$ cat config.mk
export PLATFORM = ihp-sg13g2
export DESIGN_NAME = mem_port_arbiter
export DESIGN_NICKNAME = d
export VERILOG_FILES = /design/src/rtl/mem_port_arbiter.sv
export SDC_FILE = /design/constraint.sdc
export NUM_CORES = 1
export LEC_CHECK = 0
export BUFFER_PORTS_ARGS = -buffer_cell sg13g2_buf_2
export CORE_MARGIN = 18
export CORE_UTILIZATION = 43
export CTS_CLUSTER_SIZE = 4
export DETAILED_ROUTE_END_ITERATION = 8
export GPL_TIMING_DRIVEN = 1
export PLACE_DENSITY = 0.74
export SLEW_MARGIN = 30
export SYNTH_ARGS = -nofsm -noshare
export SYNTH_HDL_FRONTEND = slang
export SYNTH_SLANG_ARGS = --single-unit
$ cat constraint.sdc
create_clock -name clk -period 2.9 [get_ports clk]
set_clock_uncertainty 0.15 [all_clocks]
set_input_delay 0.29 -clock clk [delete_from_list [all_inputs] [get_ports clk]]
set_output_delay 0.29 -clock clk [all_outputs]
set_load 0.02 [all_outputs]
$ cat src/rtl/mem_port_arbiter.sv
`default_nettype none
// ============================================================================
// Module   : mem_port_arbiter
// Brief    : Shares one memory port between an instruction-fetch requester and
//            a load/store requester, round-robin on ties, with an ack timeout.
// Revision : 1.0  initial release
// ============================================================================
module mem_port_arbiter #(
    parameter int ADDR_W  = 32,
    parameter int DATA_W  = 32,
    parameter int TIMEOUT = 15
) (
    input  logic                  clk,
    input  logic                  rst,

    input  logic                  i_req,
    input  logic [ADDR_W-1:0]     i_addr,
    output logic                  i_ack,
    output logic [DATA_W-1:0]     i_rdata,
    output logic                  i_err,

    input  logic                  d_req,
    input  logic                  d_we,
    input  logic [ADDR_W-1:0]     d_addr,
    input  logic [DATA_W-1:0]     d_wdata,
    input  logic [DATA_W/8-1:0]   d_wstrb,
    output logic                  d_ack,
    output logic [DATA_W-1:0]     d_rdata,
    output logic                  d_err,

    output logic                  mem_req,
    output logic                  mem_we,
    output logic [ADDR_W-1:0]     mem_addr,
    output logic [DATA_W-1:0]     mem_wdata,
    output logic [DATA_W/8-1:0]   mem_wstrb,
    input  logic                  mem_ack,
    input  logic [DATA_W-1:0]     mem_rdata
);

    localparam int c_STRB_W = DATA_W / 8;
    // The counter only has to reach TIMEOUT-1: the timeout fires on that cycle.
    localparam int c_CNT_W  = (TIMEOUT < 2) ? 1 : $clog2(TIMEOUT);
    localparam logic [c_CNT_W-1:0] c_CNT_LAST = c_CNT_W'(TIMEOUT - 1);

    typedef enum logic [1:0] {
        ST_IDLE   = 2'd0,
        ST_BUSY_I = 2'd1,
        ST_BUSY_D = 2'd2,
        ST_RESP   = 2'd3
    } state_t;

    state_t                 r_state;
    state_t                 w_next;

    logic                   r_last_d;
    logic [c_CNT_W-1:0]     r_cnt;
    logic                   r_mem_we;
    logic [ADDR_W-1:0]      r_mem_addr;
    logic [DATA_W-1:0]      r_mem_wdata;
    logic [c_STRB_W-1:0]    r_mem_wstrb;
    logic                   r_i_ack;
    logic                   r_d_ack;
    logic                   r_i_err;
    logic                   r_d_err;
    logic [DATA_W-1:0]      r_i_rdata;
    logic [DATA_W-1:0]      r_d_rdata;

    logic                   w_busy;
    logic                   w_grant_d;
    logic                   w_grant_i;
    logic                   w_timeout;

    // On a tie the port that did not win last time is served.
    assign w_grant_d = d_req & (~i_req | ~r_last_d);
    assign w_grant_i = i_req & ~w_grant_d;
    assign w_busy    = (r_state == ST_BUSY_I) || (r_state == ST_BUSY_D);
    assign w_timeout = w_busy & ~mem_ack & (r_cnt == c_CNT_LAST);

    always_ff @(posedge clk or posedge rst) begin
        if (rst) begin
            r_state <= ST_IDLE;
        end else begin
            r_state <= w_next;
        end
    end

    always_comb begin
        w_next = r_state;
        case (r_state)
            ST_IDLE: begin
                if (w_grant_d) begin
                    w_next = ST_BUSY_D;
                end else if (w_grant_i) begin
                    w_next = ST_BUSY_I;
                end
            end
            ST_BUSY_I, ST_BUSY_D: begin
                if (mem_ack) begin
                    w_next = ST_RESP;
                end else if (w_timeout) begin
                    w_next = ST_IDLE;
                end
            end
            ST_RESP: begin
                w_next = ST_IDLE;
            end
            default: begin
                w_next = ST_IDLE;
            end
        endcase
    end

    always_ff @(posedge clk or posedge rst) begin
        if (rst) begin
            r_last_d    <= 1'b0;
            r_cnt       <= '0;
            r_mem_we    <= 1'b0;
            r_mem_addr  <= '0;
            r_mem_wdata <= '0;
            r_mem_wstrb <= '0;
            r_i_ack     <= 1'b0;
            r_d_ack     <= 1'b0;
            r_i_err     <= 1'b0;
            r_d_err     <= 1'b0;
            r_i_rdata   <= '0;
            r_d_rdata   <= '0;
        end else begin
            r_i_ack <= (r_state == ST_BUSY_I) & mem_ack;
            r_d_ack <= (r_state == ST_BUSY_D) & mem_ack;
            r_i_err <= (r_state == ST_BUSY_I) & w_timeout;
            r_d_err <= (r_state == ST_BUSY_D) & w_timeout;

            if (r_state == ST_IDLE) begin
                if (w_grant_d) begin
                    r_last_d    <= 1'b1;
                    r_cnt       <= '0;
                    r_mem_we    <= d_we;
                    r_mem_addr  <= d_addr;
                    r_mem_wdata <= d_wdata;
                    r_mem_wstrb <= d_wstrb;
                end else if (w_grant_i) begin
                    r_last_d    <= 1'b0;
                    r_cnt       <= '0;
                    r_mem_we    <= 1'b0;
                    r_mem_addr  <= i_addr;
                    r_mem_wdata <= '0;
                    r_mem_wstrb <= '0;
                end
            end

            if (w_busy && !mem_ack && !w_timeout) begin
                r_cnt <= r_cnt + c_CNT_W'(1);
            end

            // Stores capture too; the load/store side ignores that data.
            if ((r_state == ST_BUSY_I) && mem_ack) begin
                r_i_rdata <= mem_rdata;
            end
            if ((r_state == ST_BUSY_D) && mem_ack) begin
                r_d_rdata <= mem_rdata;
            end
        end
    end

    assign mem_req   = w_busy;
    assign mem_we    = r_mem_we;
    assign mem_addr  = r_mem_addr;
    assign mem_wdata = r_mem_wdata;
    assign mem_wstrb = r_mem_wstrb;
    assign i_ack     = r_i_ack;
    assign d_ack     = r_d_ack;
    assign i_err     = r_i_err;
    assign d_err     = r_d_err;
    assign i_rdata   = r_i_rdata;
    assign d_rdata   = r_d_rdata;

endmodule
`default_nettype wire

* Word level (Yosys, flattened, before mapping) *
Cells that the tools add are included.

cells by class
  add/subtract/negate cells = 1
  equal/unequal tests = 6
  muxes and demuxes = 17
  bitwise operators = 13
  reduce and logical (&&, ||, !) cells = 15

operator list
  cell                                                 count
  2-to-1 mux 32 bit                                    4
  2-to-1 mux 4 bit                                     5
  bitwise AND 1 bit                                    8
  2-to-1 mux 2 bit                                     4
  inequality test 3 bit, second input constant         2
  case mux 2 bit (3 select lines)                      1
  AND reduction 2 bit                                  3
  adder 4 x 1 -> 4 bit, second input constant          1
  equality test 2 bit, second input constant           2
  equality test 4 bit, second input constant           1
  logical AND 1 bit                                    4
  inverter 1 bit                                       4
  nonzero test 2 bit                                   2
  2-to-1 mux 1 bit                                     3
  nonzero test 3 bit                                   1
  equality test 2 x 1 -> 1 bit, second input constant  1
  logical NOT 1 bit                                    2
  logical NOT 2 bit                                    1
  OR reduction 2 bit                                   1
  logical OR 1 bit                                     1
  bitwise OR 1 bit                                     1

word-level totals
  flip-flop bits (word level) = 144
  bits of input ports = 138
  word-level logic and storage cells = 65

* Longest topological paths before layout *
Gate-level depths: netlist of the first run.

  word-level depth = 9
  mapped depth = 7
  mapped depth without buffers = 3

* Worst setup path before layout of the first run *
OpenSTA, ideal clock, no wires.

  kind = register to register
  from = register r_state[0]
  to = register r_cnt[0]
  library setup time = 122 ps
  data arrival time = 892 ps
  data required time = 2628 ps
  slack = 1737 ps
  cell stages (with the launch flop) = 5
  path through = dfrbpq_1 -> buf_8 -> xor2_1 -> and2_2 -> mux2_1

between the ends
  longest elaborated chain between the ends = 8

RTL lines
  what                                                                              RTL line  text
  from (decl)                                                                       52        state_t r_state;
  from (signal assigned)                                                            83        r_state <= w_next;
  equality test 2 x 1 -> 1 bit / equality test 2 bit (equally long branches)        76        assign w_busy = (r_state == ST_BUSY_I) || (r_state == ST_BUSY_D);
  logical OR 1 bit *                                                                76
  via mem_req                                                                       31        output logic mem_req,
  bitwise AND 1 bit (2 in a row)                                                    77        assign w_timeout = w_busy & ~mem_ack & (r_cnt == c_CNT_LAST);
  logical NOT 1 bit                                                                 151       if (w_busy && !mem_ack && !w_timeout) begin
  logical AND 1 bit *                                                               151
  nonzero test 3 bit (no source line) / nonzero test 2 bit (equally long branches)  -
  AND reduction 2 bit (no source line)                                              -
  to (signal assigned)                                                              152       r_cnt <= r_cnt + c_CNT_W'(1);
  to (decl)                                                                         56        logic [c_CNT_W-1:0] r_cnt;

Mark *: on every way through the listed nets, which the timed path passes. The rest lies on a longest branch.
A chain may end at the register's enable or synchronous reset.

* Worst setup path after layout of the first run *
  from = input port d_req
  to = register r_mem_addr[5] (netlist: mem_addr[5])

between the ends
  longest elaborated chain between the ends = 5

RTL lines
  what                                  RTL line  text
  from (decl)                           22        input logic d_req,
  bitwise AND 1 bit *                   74        assign w_grant_d = d_req & (~i_req | ~r_last_d);
  inverter 1 bit                        75        assign w_grant_i = i_req & ~w_grant_d;
  bitwise AND 1 bit                     75
  nonzero test 2 bit (no source line)   -
  AND reduction 2 bit (no source line)  -
  to (signal assigned)                  138       r_mem_addr <= d_addr;
  to (signal assigned)                  145       r_mem_addr <= i_addr;
  to (decl)                             58        logic [ADDR_W-1:0] r_mem_addr;

Mark *: on every way between the ends. The rest lies on a longest branch, timed or not.

==> metrics.cfg, run 1 <==
[sta]
fin_crit_ns = 1.65
holdWs_ns = 0.0251
setup_viol = 0
maxSlewHeadroom_pct = 89.7
tightest_slew_ns = 0.259
fin_ws_ns = 1.25
finalSetupTns_ns = 0
clock.fmax_mhz = 605
period_share_pct = 57.0
slew_viol_final = 0
rsz0062_at_grt = false
fanout_violations = 1
finalHoldViolations = 0

[pwr]
clkPwrFrac_pct = 25.4
p_seq_share_pct = 45.8
p_switching_mw = 2.60
internal_power_mw = 6.74
vdd_drop_max_mv = 6.37
power_density_nw_per_um2 = 524
swShare_pct = 27.8
totalPowerFinal_mw = 9.33
combPwrFrac_pct = 28.8
power.leakage_nw = 793

[min_path]
whs_path_depth = 3
hp-class = input pin to register

[routing]
initialDrtViolationCount = 321
drt_first_pass_iters = 4
viasPerCell = 5.90
vias = 6367
wl_mm = 33.4
wire_per_inst_microns = 30.9
drc = 0
ant_nets = 0

[global_route]
grt_pass1_vias = 6845
grt_start_max_net_pins = 17
overflow = 0
track_usage_pct = 10.7
antenna_found_initial = 0
grt_pass1_wl_mm = 50.0

[synthesis]
syn_nets = 737
yosysTopAreaCellShare_pct = 58.5
synth_area_sq_um = 12100
seq_area_frac_synth_pct = 58.5
synth-warning-count = 1
synth_comb_area_leader = compound AO/OA/AOI/OAI gates
synthXorXnorAreaFrac_pct = 0.120
yosys_register_bits = 144
yosysUniqueCellTypes = 26
synth-simple-area-share_pct = 8.02
syn_area_per_cell_sq_um = 20.1
synth_top_area_cell = dfrbpq_1
synth-compound-area-share_pct = 15.1
synth.area.top_cells = dfrbpq_1 59%, mux2_1 9.9%, o21ai_1 5.4%
synth.area.mux_share_pct = 9.93
netlist_instances = 599

[clocking]
clk_path_buf_depth = 3
ctsHtreeMaxLevel = 5
cts_buffers = 49
clock_latency_ns = 0.36
cts_tree = done
clock-sinks = 144
root_buffer = buf_8
cts_resized = 0
clk_pin_slew_worst_paths_ns = 0.03

[cells_and_area]
syn2layout_area_growth_pct = 47.8
num-nets-final = 1204
drive_above_1_share_pct = 30.4
diodes = 0
instances_no_fill = 1080

[setup_path]
start_kind = input pin
reg2reg_depth = 7
arrival_ns = 1.73
critPathMaxStageDelay_ns = 0.35
crit_family = buffers and inverters
crit_path_frequent_cell = buf_1
cp_slowest_cell = dlygate4sd3_1
cp-end-kind = register
critPathMaxFanout = 8
path_cells = dlygate4sd3_1 -> buf_2 -> or2_1 -> buf_1 -> buf_1 -> buf_1 -> buf_1 -> a21oi_1 -> a21oi_1
critPathBufInv = 6
cp_num_cells = 9
cp.required_ns = 2.97
worst-setup-path-type = input pin to register

[die]
die_w_microns = 203
initial_core_util_pct = 43.4
taps = 0
core_sq_um = 27800
die_h_microns = 203
ios = 276
die_area_sq_um = 41400
rows = 44

[placed_design]
portBuffers = 275
place_inst = 912
dpl.hpwl_mm = 23.6
dpl_worst_slack_ns = 1.26
place.gp.congestion = 0.614

[job]
drv_cap = 0

[outcome]
status = finished with violations
violations = max-fanout violations

## synthesized netlist by cell type, drive strengths merged
library cell,count
or2,4
a221oi,36
nor3,1
nor4,3
nor2,3
dfrbpq,144
inv,50
nand3b,1
a21o,2
nand2,2
and2,37
nand4,39
buf,62
mux2,66
nand3,2
a21oi,68
nor2b,2
xor2,1
o21ai,72
nand2b,4
## cells by family after synthesis
kind of cell,count (synthesis)
AO/OA/AOI/OAI,178
flip-flops,144
buffers and inverters,112
AND/OR/NAND/NOR,98
multiplexers,66
XOR/XNOR,1
## power by group through the flow
stage	Clock, mW	Combinational, mW	Sequential (mW)
finish	2.37	2.68	4.28
global route	2.49	2.89	4.34
global placement	0	2.53	4.25
detailed placement	0	2.56	4.27
floorplan	0	1.16	4.68
CTS	2.39	2.65	4.27
## what timing repair did
action / in CTS / in global routing
setup endpoints to repair: 0 / 0
hold endpoints to repair: 136 / 0
setup buffers: 0 / 0
hold buffers: 103 / 0
## per-stage QoR
step | util, % | cell area, sq um
final | 64.1 | 17800
after global routing | 64.1 | 17800
after CTS | 64.1 | 17800
after detailed placement | 52.4 | 14500
after global placement | 52.4 | 14500
after floorplan | - | 12100
## registers in the layout, indices dropped and copies added (netlist names)
register,cells
mem_wstrb,4
i_rdata,32
mem_we,1
i_ack,1
i_err,1
d_ack,1
r_last_d,1
d_err,1
r_cnt,4
mem_addr,32
r_state,2
mem_wdata,32
d_rdata,32
## per-layer routing
metal	vias up	share of wire, %	track usage, %	wire (microns)
Metal4	0	3.7	0.691	1250
Metal5	-	0	0	0
Metal2	2995	49	24.9	16200
Metal3	170	48	17.9	15900
Metal1	3202	-	-	-
## final cells by class
class / count / area, sq um
Multi-Input combinational cell: 343 / 4000
Inverter: 50 / 274
Fill cell: 1300 / 9960
Clock buffer: 49 / 1500
Clock inverter: 16 / 87.1
Timing Repair Buffer: 478 / 4900
Sequential cell: 144 / 7050
## cell usage in the layout, fill, tap and decap left out, drive strengths merged, types with 4 or more instances in the layout
master / instances
nand2b: 4
nand4: 39
inv: 66
dfrbpq: 144
mux2: 66
a21oi: 68
buf: 424
and2: 37
or2: 4
o21ai: 72
dlygate4sd3: 103
a221oi: 36
## worst paths after layout
check | from | to | slack, ns
worst max-delay path | d_req | mem_addr[5] | 1.25
worst min-delay path | i_req | r_state[0] | 0.03
worst max register to register | r_last_d | mem_wdata[14] | 1.30
worst min register to register | mem_addr[28] | mem_addr[28] | 0.13
max in group asynchronous | rst | d_rdata[19] | 1.73
min in group asynchronous | rst | mem_wdata[13] | 0.04
## worst reg2reg max path, stage delays in order, from the launching register on
cell and delay, ns:
dfrbpq_1 0.21, nand2_1 0.13, buf_1 0.16, buf_1 0.12, buf_1 0.19, buf_1 0.23, nand4_1 0.18, o21ai_1 0.08
No activity file was read; power rests on OpenSTA's default activity.
==> inputs of run 2 (changes only) <==
--- a/config.mk
+++ b/config.mk
@@ -5,13 +5,14 @@
 export SDC_FILE = /design/constraint.sdc
 export NUM_CORES = 1
 export LEC_CHECK = 0
+export ABC_AREA = 1
 export BUFFER_PORTS_ARGS = -buffer_cell sg13g2_buf_2
 export CORE_MARGIN = 18
 export CORE_UTILIZATION = 43
 export CTS_CLUSTER_SIZE = 4
 export DETAILED_ROUTE_END_ITERATION = 8
 export GPL_TIMING_DRIVEN = 1
-export PLACE_DENSITY = 0.74
+export PLACE_DENSITY = 0.76
 export SLEW_MARGIN = 30
 export SYNTH_ARGS = -nofsm -noshare
 export SYNTH_HDL_FRONTEND = slang
==> constraint.sdc (replaced) <==
create_clock -name clk -period 1.4 [get_ports clk]
set_clock_uncertainty 0.15 [all_clocks]
set_input_delay 0.14 -clock clk [delete_from_list [all_inputs] [get_ports clk]]
set_output_delay 0.14 -clock clk [all_outputs]
set_load 0.02 [all_outputs]
==> metrics.cfg, run 2 <==
[routing]
drt_first_pass_iters = 5
drc = 0
wl_mm = 34.9
ant_nets = 0
initialDrtViolationCount = 504
vias = 6694
wire_per_inst_microns = 29.8
viasPerCell = 5.71

[setup_path]
cp.required_ns = 1.47
worst-setup-path-type = input pin to register
r2r-start = r_state[0]
r2r-end = mem_addr[31]
cp-end-kind = register
arrival_ns = 1.40
critPathMaxFanout = 7
r2r_setup_slack_ns = 0.08
start_kind = input pin
reg2reg_depth = 7

[placed_design]
dpl_worst_slack_ns = 0.0648
place.gp.congestion = 0.599
dpl.hpwl_mm = 21.5
portBuffers = 275
placed_area_sq_um = 13900

[global_route]
grt_pass1_vias = 6761
track_usage_pct = 11.7
grt_pass1_wl_mm = 51.1
grt_start_max_net_pins = 17
overflow = 0
antenna_found_initial = 0

[cells_and_area]
mostFrequentLayoutCell = buf_2
final_cell_mix = 294 x buf_2, 144 x dfrbpq_1, 143 x dlygate4sd3_1, 123 x inv_1, 95 x a21oi_1
drive_above_1_share_pct = 31.2
diodes = 0
nFillCells = 1051
syn2layout_area_growth_pct = 60.3
num-nets-final = 1296
utilization_pct = 70.2
postLayoutCellArea_sq_um = 17900

[sta]
clock.fmax_mhz = 755
maxSlewHeadroom_pct = 88.4
setup_viol = 0
finalHoldViolations = 0
slew_viol_final = 0
fin_crit_ns = 1.32
fanout_violations = 1
tightest_slew_ns = 0.290
fin_ws_ns = 0.0762
period_share_pct = 94.6

[die]
rows = 42
core_sq_um = 25500
die_w_microns = 197
ios = 276
taps = 0
initial_core_util_pct = 43.8
die_h_microns = 197
die_area_sq_um = 38800

[pwr]
totalPowerFinal_mw = 19.0
power.leakage_nw = 668
vdd_drop_max_mv = 15.5
power_density_nw_per_um2 = 1060

[clocking]
root_buffer = buf_8
clk_path_buf_depth = 3
cts_buffers = 49
clk_pin_slew_worst_paths_ns = 0.02
clock-sinks = 144
cts_tree = done
ctsHtreeMaxLevel = 5
clock_latency_ns = 0.37

[synthesis]
yosysTopAreaCellShare_pct = 63.3
synth-simple-area-share_pct = 12.1
synth_area_sq_um = 11100
synth-compound-area-share_pct = 14.1
synth.area.top_cells = dfrbpq_1 63%, a21oi_1 7.8%, nand2_1 5.5%
syn_nets = 773
synth_flop_cell = dfrbpq_1
synth_top_area_cell = dfrbpq_1
netlist_instances = 635
yosysUniqueCellTypes = 21
synth_comb_area_leader = compound AO/OA/AOI/OAI gates
synth.area.mux_share_pct = 0
synthTopCellsByCount = 144 x dfrbpq_1, 108 x inv_1, 96 x a21oi_1, 84 x nand2_1, 65 x nor2_1
synthXorXnorAreaFrac_pct = 0.130
seq_area_frac_synth_pct = 63.3
synth-warning-count = 1
syn_area_per_cell_sq_um = 17.5
synth_most_common_cell = dfrbpq_1
yosys_register_bits = 144

[job]
drv_cap = 0

[outcome]
violations = max-fanout violations
status = finished with violations

[min_path]
hp-class = register to register
hp-start = mem_wdata[16]
hold_path_end = mem_wdata[16]
whs_path_depth = 2

[run 2: cell type report]
cell class	instances	area [sq um]	area share, %
clock inverters	16	87.1	0.488
clock buffers	49	1500	8.42
inverters	109	611	3.42
flip-flops and latches	144	7050	39.5
multi-input cells	344	2940	16.5
repair buffers	510	5660	31.7
[run 2: worst max path at each step]
| stage | startpoint | end | slack [ns] | cells after the start |
|---|---|---|---|---|
| after floorplan | rst | d_ack | 0.27 | 1 |
| after global placement | r_state[0] | mem_addr[22] | 0.22 | 6 |
| after detailed placement | r_state[0] | mem_addr[16] | 0.06 | 8 |
| after CTS | r_state[0] | mem_addr[16] | 0.05 | 8 |
| after global routing | r_state[0] | mem_addr[31] | -0.01 | 7 |
| final | d_req | mem_addr[31] | 0.08 | 8 |
[run 2: metrics by stage]
stage               TNS, ns  hold WS (ns)  std cells
floorplan                 0        0.0981        635
global placement          0         0.128        960
detailed placement        0         0.134        961
CTS                       0         0.140       1169
global route        -0.0122         0.142       1172
finish                    0         0.140       1172
[run 2: kinds of logic (layout without fill, tap and decap cells)]
logic type,after synthesis,in the layout
compound gates,167,167
xor+xnor,1,1
buf+inv,147,684
flops,144,144
simple gates,176,176
[run 2: power breakdown]
group | internal (mW) | switching, mW | total (mW)
combinational | 2.14 | 3.24 | 5.38
sequential | 8.02 | 0.704 | 8.73
clock | 3.42 | 1.47 | 4.89
total | 13.6 | 5.42 | 19.0
[run 2: layer usage]
layer   track usage [%]  up-vias  routed length, microns
Metal5                0        -                      30
Metal4             1.29       12                    2220
Metal3             17.6      316                   15100
Metal2             29.4     3162                   17600
Metal1                -     3204                       -
[run 2: critical path, cell delays in order]
cell and delay, ns:
dlygate4sd3_1 0.37, buf_2 0.09, o21ai_1 0.21, buf_4 0.17, buf_2 0.12, buf_2 0.13
a21oi_1 0.05, a22oi_1 0.11
[run 2: repair_timing]
item,CTS,global route
endpoints found under the setup margin,0,9
hold buffers,143,0
resized for setup,0,7
setup buffers,0,3
hold endpoints to repair,150,0
==> inputs of run 3 (changes only) <==
--- a/config.mk
+++ b/config.mk
@@ -5,14 +5,14 @@
 export SDC_FILE = /design/constraint.sdc
 export NUM_CORES = 1
 export LEC_CHECK = 0
-export ABC_AREA = 1
-export BUFFER_PORTS_ARGS = -buffer_cell sg13g2_buf_2
+export ABC_AREA = 0
+export CORE_ASPECT_RATIO = 0.6
 export CORE_MARGIN = 18
 export CORE_UTILIZATION = 43
 export CTS_CLUSTER_SIZE = 4
 export DETAILED_ROUTE_END_ITERATION = 8
+export DONT_BUFFER_PORTS = 1
 export GPL_TIMING_DRIVEN = 1
-export PLACE_DENSITY = 0.76
 export SLEW_MARGIN = 30
 export SYNTH_ARGS = -nofsm -noshare
 export SYNTH_HDL_FRONTEND = slang
==> metrics.cfg, run 3 (synthesized netlist as in run 1, its figures left out) <==
[outcome]
status = finished with violations
violations = negative hold slack, max-fanout violations

[placed_design]
portBuffers = 0
dpl_worst_slack_ns = 0.134
dpl.hpwl_mm = 22.4
place.gp.congestion = 0.589

[sta]
fanout_violations = 2
rsz0062_at_grt = false
fin_crit_ns = 1.32
slew_viol_final = 0
holdWs_ns = -0.148
clock.fmax_mhz = 757
finalHoldViolations = 39
setup_viol = 0
finalSetupTns_ns = 0
tightest_slew_ns = 0.240
fin_ws_ns = 0.0790
maxSlewHeadroom_pct = 90.4
period_share_pct = 94.4

[job]
drv_cap = 0

[routing]
wl_metal4_mm = 2.16
wl_metal3_mm = 13.2
vias = 6017
ant_nets = 0
drt_first_pass_iters = 4
drc = 0
viasPerCell = 6.93
wl_mm = 32.5
drt-metal2-wl_mm = 17.2
wire_per_inst_microns = 37.5
initialDrtViolationCount = 449

[die]
taps = 0
die_area_sq_um = 41800
core_sq_um = 27700
initial_core_util_pct = 43.5
die_h_microns = 166
die_w_microns = 252
ios = 276
rows = 34

[setup_path]
cp.required_ns = 1.47
worst-setup-path-type = register to register
critPathMaxFanout = 8
start_kind = register
arrival_ns = 1.39
cp-end-kind = register
reg2reg_depth = 4

[clocking]
clock-sinks = 144
root_buffer = buf_8
clk_pin_slew_worst_paths_ns = 0.03
clock_latency_ns = 0.36
clk_path_buf_depth = 3
cts_buffers = 49
cts_tree = done
ctsHtreeMaxLevel = 5

[pwr]
internal_power_mw = 13.3
power.leakage_nw = 864
power_density_nw_per_um2 = 1120
p_switching_mw = 5.19
clkPwrFrac_pct = 26.7
vdd_drop_max_mv = 7.76
totalPowerFinal_mw = 18.5
combPwrFrac_pct = 18.1
swShare_pct = 28.1
p_seq_share_pct = 55.2

[cells_and_area]
num-nets-final = 992
utilization_pct = 59.7
diodes = 0
drive_above_1_share_pct = 9.68
final_cell_mix = 160 x dlygate4sd3_1, 144 x dfrbpq_1, 76 x buf_1, 72 x o21ai_1, 68 x a21oi_1
syn2layout_area_growth_pct = 37.2
nFillCells = 1298
mostFrequentLayoutCell = dlygate4sd3_1

[global_route]
grt_pass1_vias = 5896
grt_pass1_wl_mm = 47.0
track_usage_pct = 9.76
overflow = 0
grt_start_max_net_pins = 74
antenna_found_initial = 0

[min_path]
whs_path_depth = 3
hp-class = input pin to register

run 3: cell type report:
type / instances / area, sq um / share of cell area, %
Clock buffer: 49 / 1500 / 9.09
Clock inverter: 16 / 87.1 / 0.527
Inverter: 50 / 278 / 1.68
Multi-Input combinational cell: 343 / 4000 / 24.2
Sequential cell: 144 / 7050 / 42.7
Timing Repair Buffer: 266 / 3620 / 21.9
run 3: repair_timing:
action,4_1_cts,5_1_grt
hold buffers,143,18
hold endpoints to repair,164,54
endpoints found under the setup margin,1,1
gates resized for setup,0,2
setup buffers,1,0
pin swaps,1,0
run 3: final timing paths:
check                                      to  slack, ns       start
worst max register to register     r_state[1]       0.08  r_state[0]
max in group asynchronous         i_rdata[24]       0.38         rst
worst min-delay path            mem_wdata[24]      -0.15       d_req
worst max-delay path               r_state[1]       0.08  r_state[0]
min in group asynchronous         i_rdata[20]       0.32         rst
worst min register to register       r_last_d       0.20    r_last_d
run 3: power by group through the flow:
stage	clock, mW	combinational, mW	sequential (mW)
2_1_floorplan	0	2.39	9.67
3_3_place_gp	0	2.75	10.2
3_5_place_dp	0	2.87	10.3
4_1_cts	4.98	3.19	10.2
5_1_grt	5.19	3.65	10.4
6_report	4.93	3.35	10.2
run 3: metal layers:
metal | part of all wire [%] | GRT usage [%] | vias to the layer above
Metal5 | 0.068 | 0 | -
Metal4 | 6.6 | 0.799 | 8
Metal3 | 41 | 14.5 | 331
Metal2 | 53 | 25.1 | 2893
Metal1 | - | - | 2785
run 3: critical path: stages (launching register included):
cell and delay (ns):
dfrbpq_1 0.25, or2_2 0.21, a21oi_1 0.06, dlygate4sd3_1 0.40, nor3_1 0.12
run 3: metrics by stage:
step | cell area, sq um | hold WS (ns) | instances
after CTS | 16200 | -0.264 | 850
after floorplan | 12100 | 0.0949 | 599
after global placement | 12300 | 0.0646 | 641
after global routing | 16500 | -0.181 | 868
final | 16500 | -0.148 | 868
after detailed placement | 12300 | 0.0656 | 641
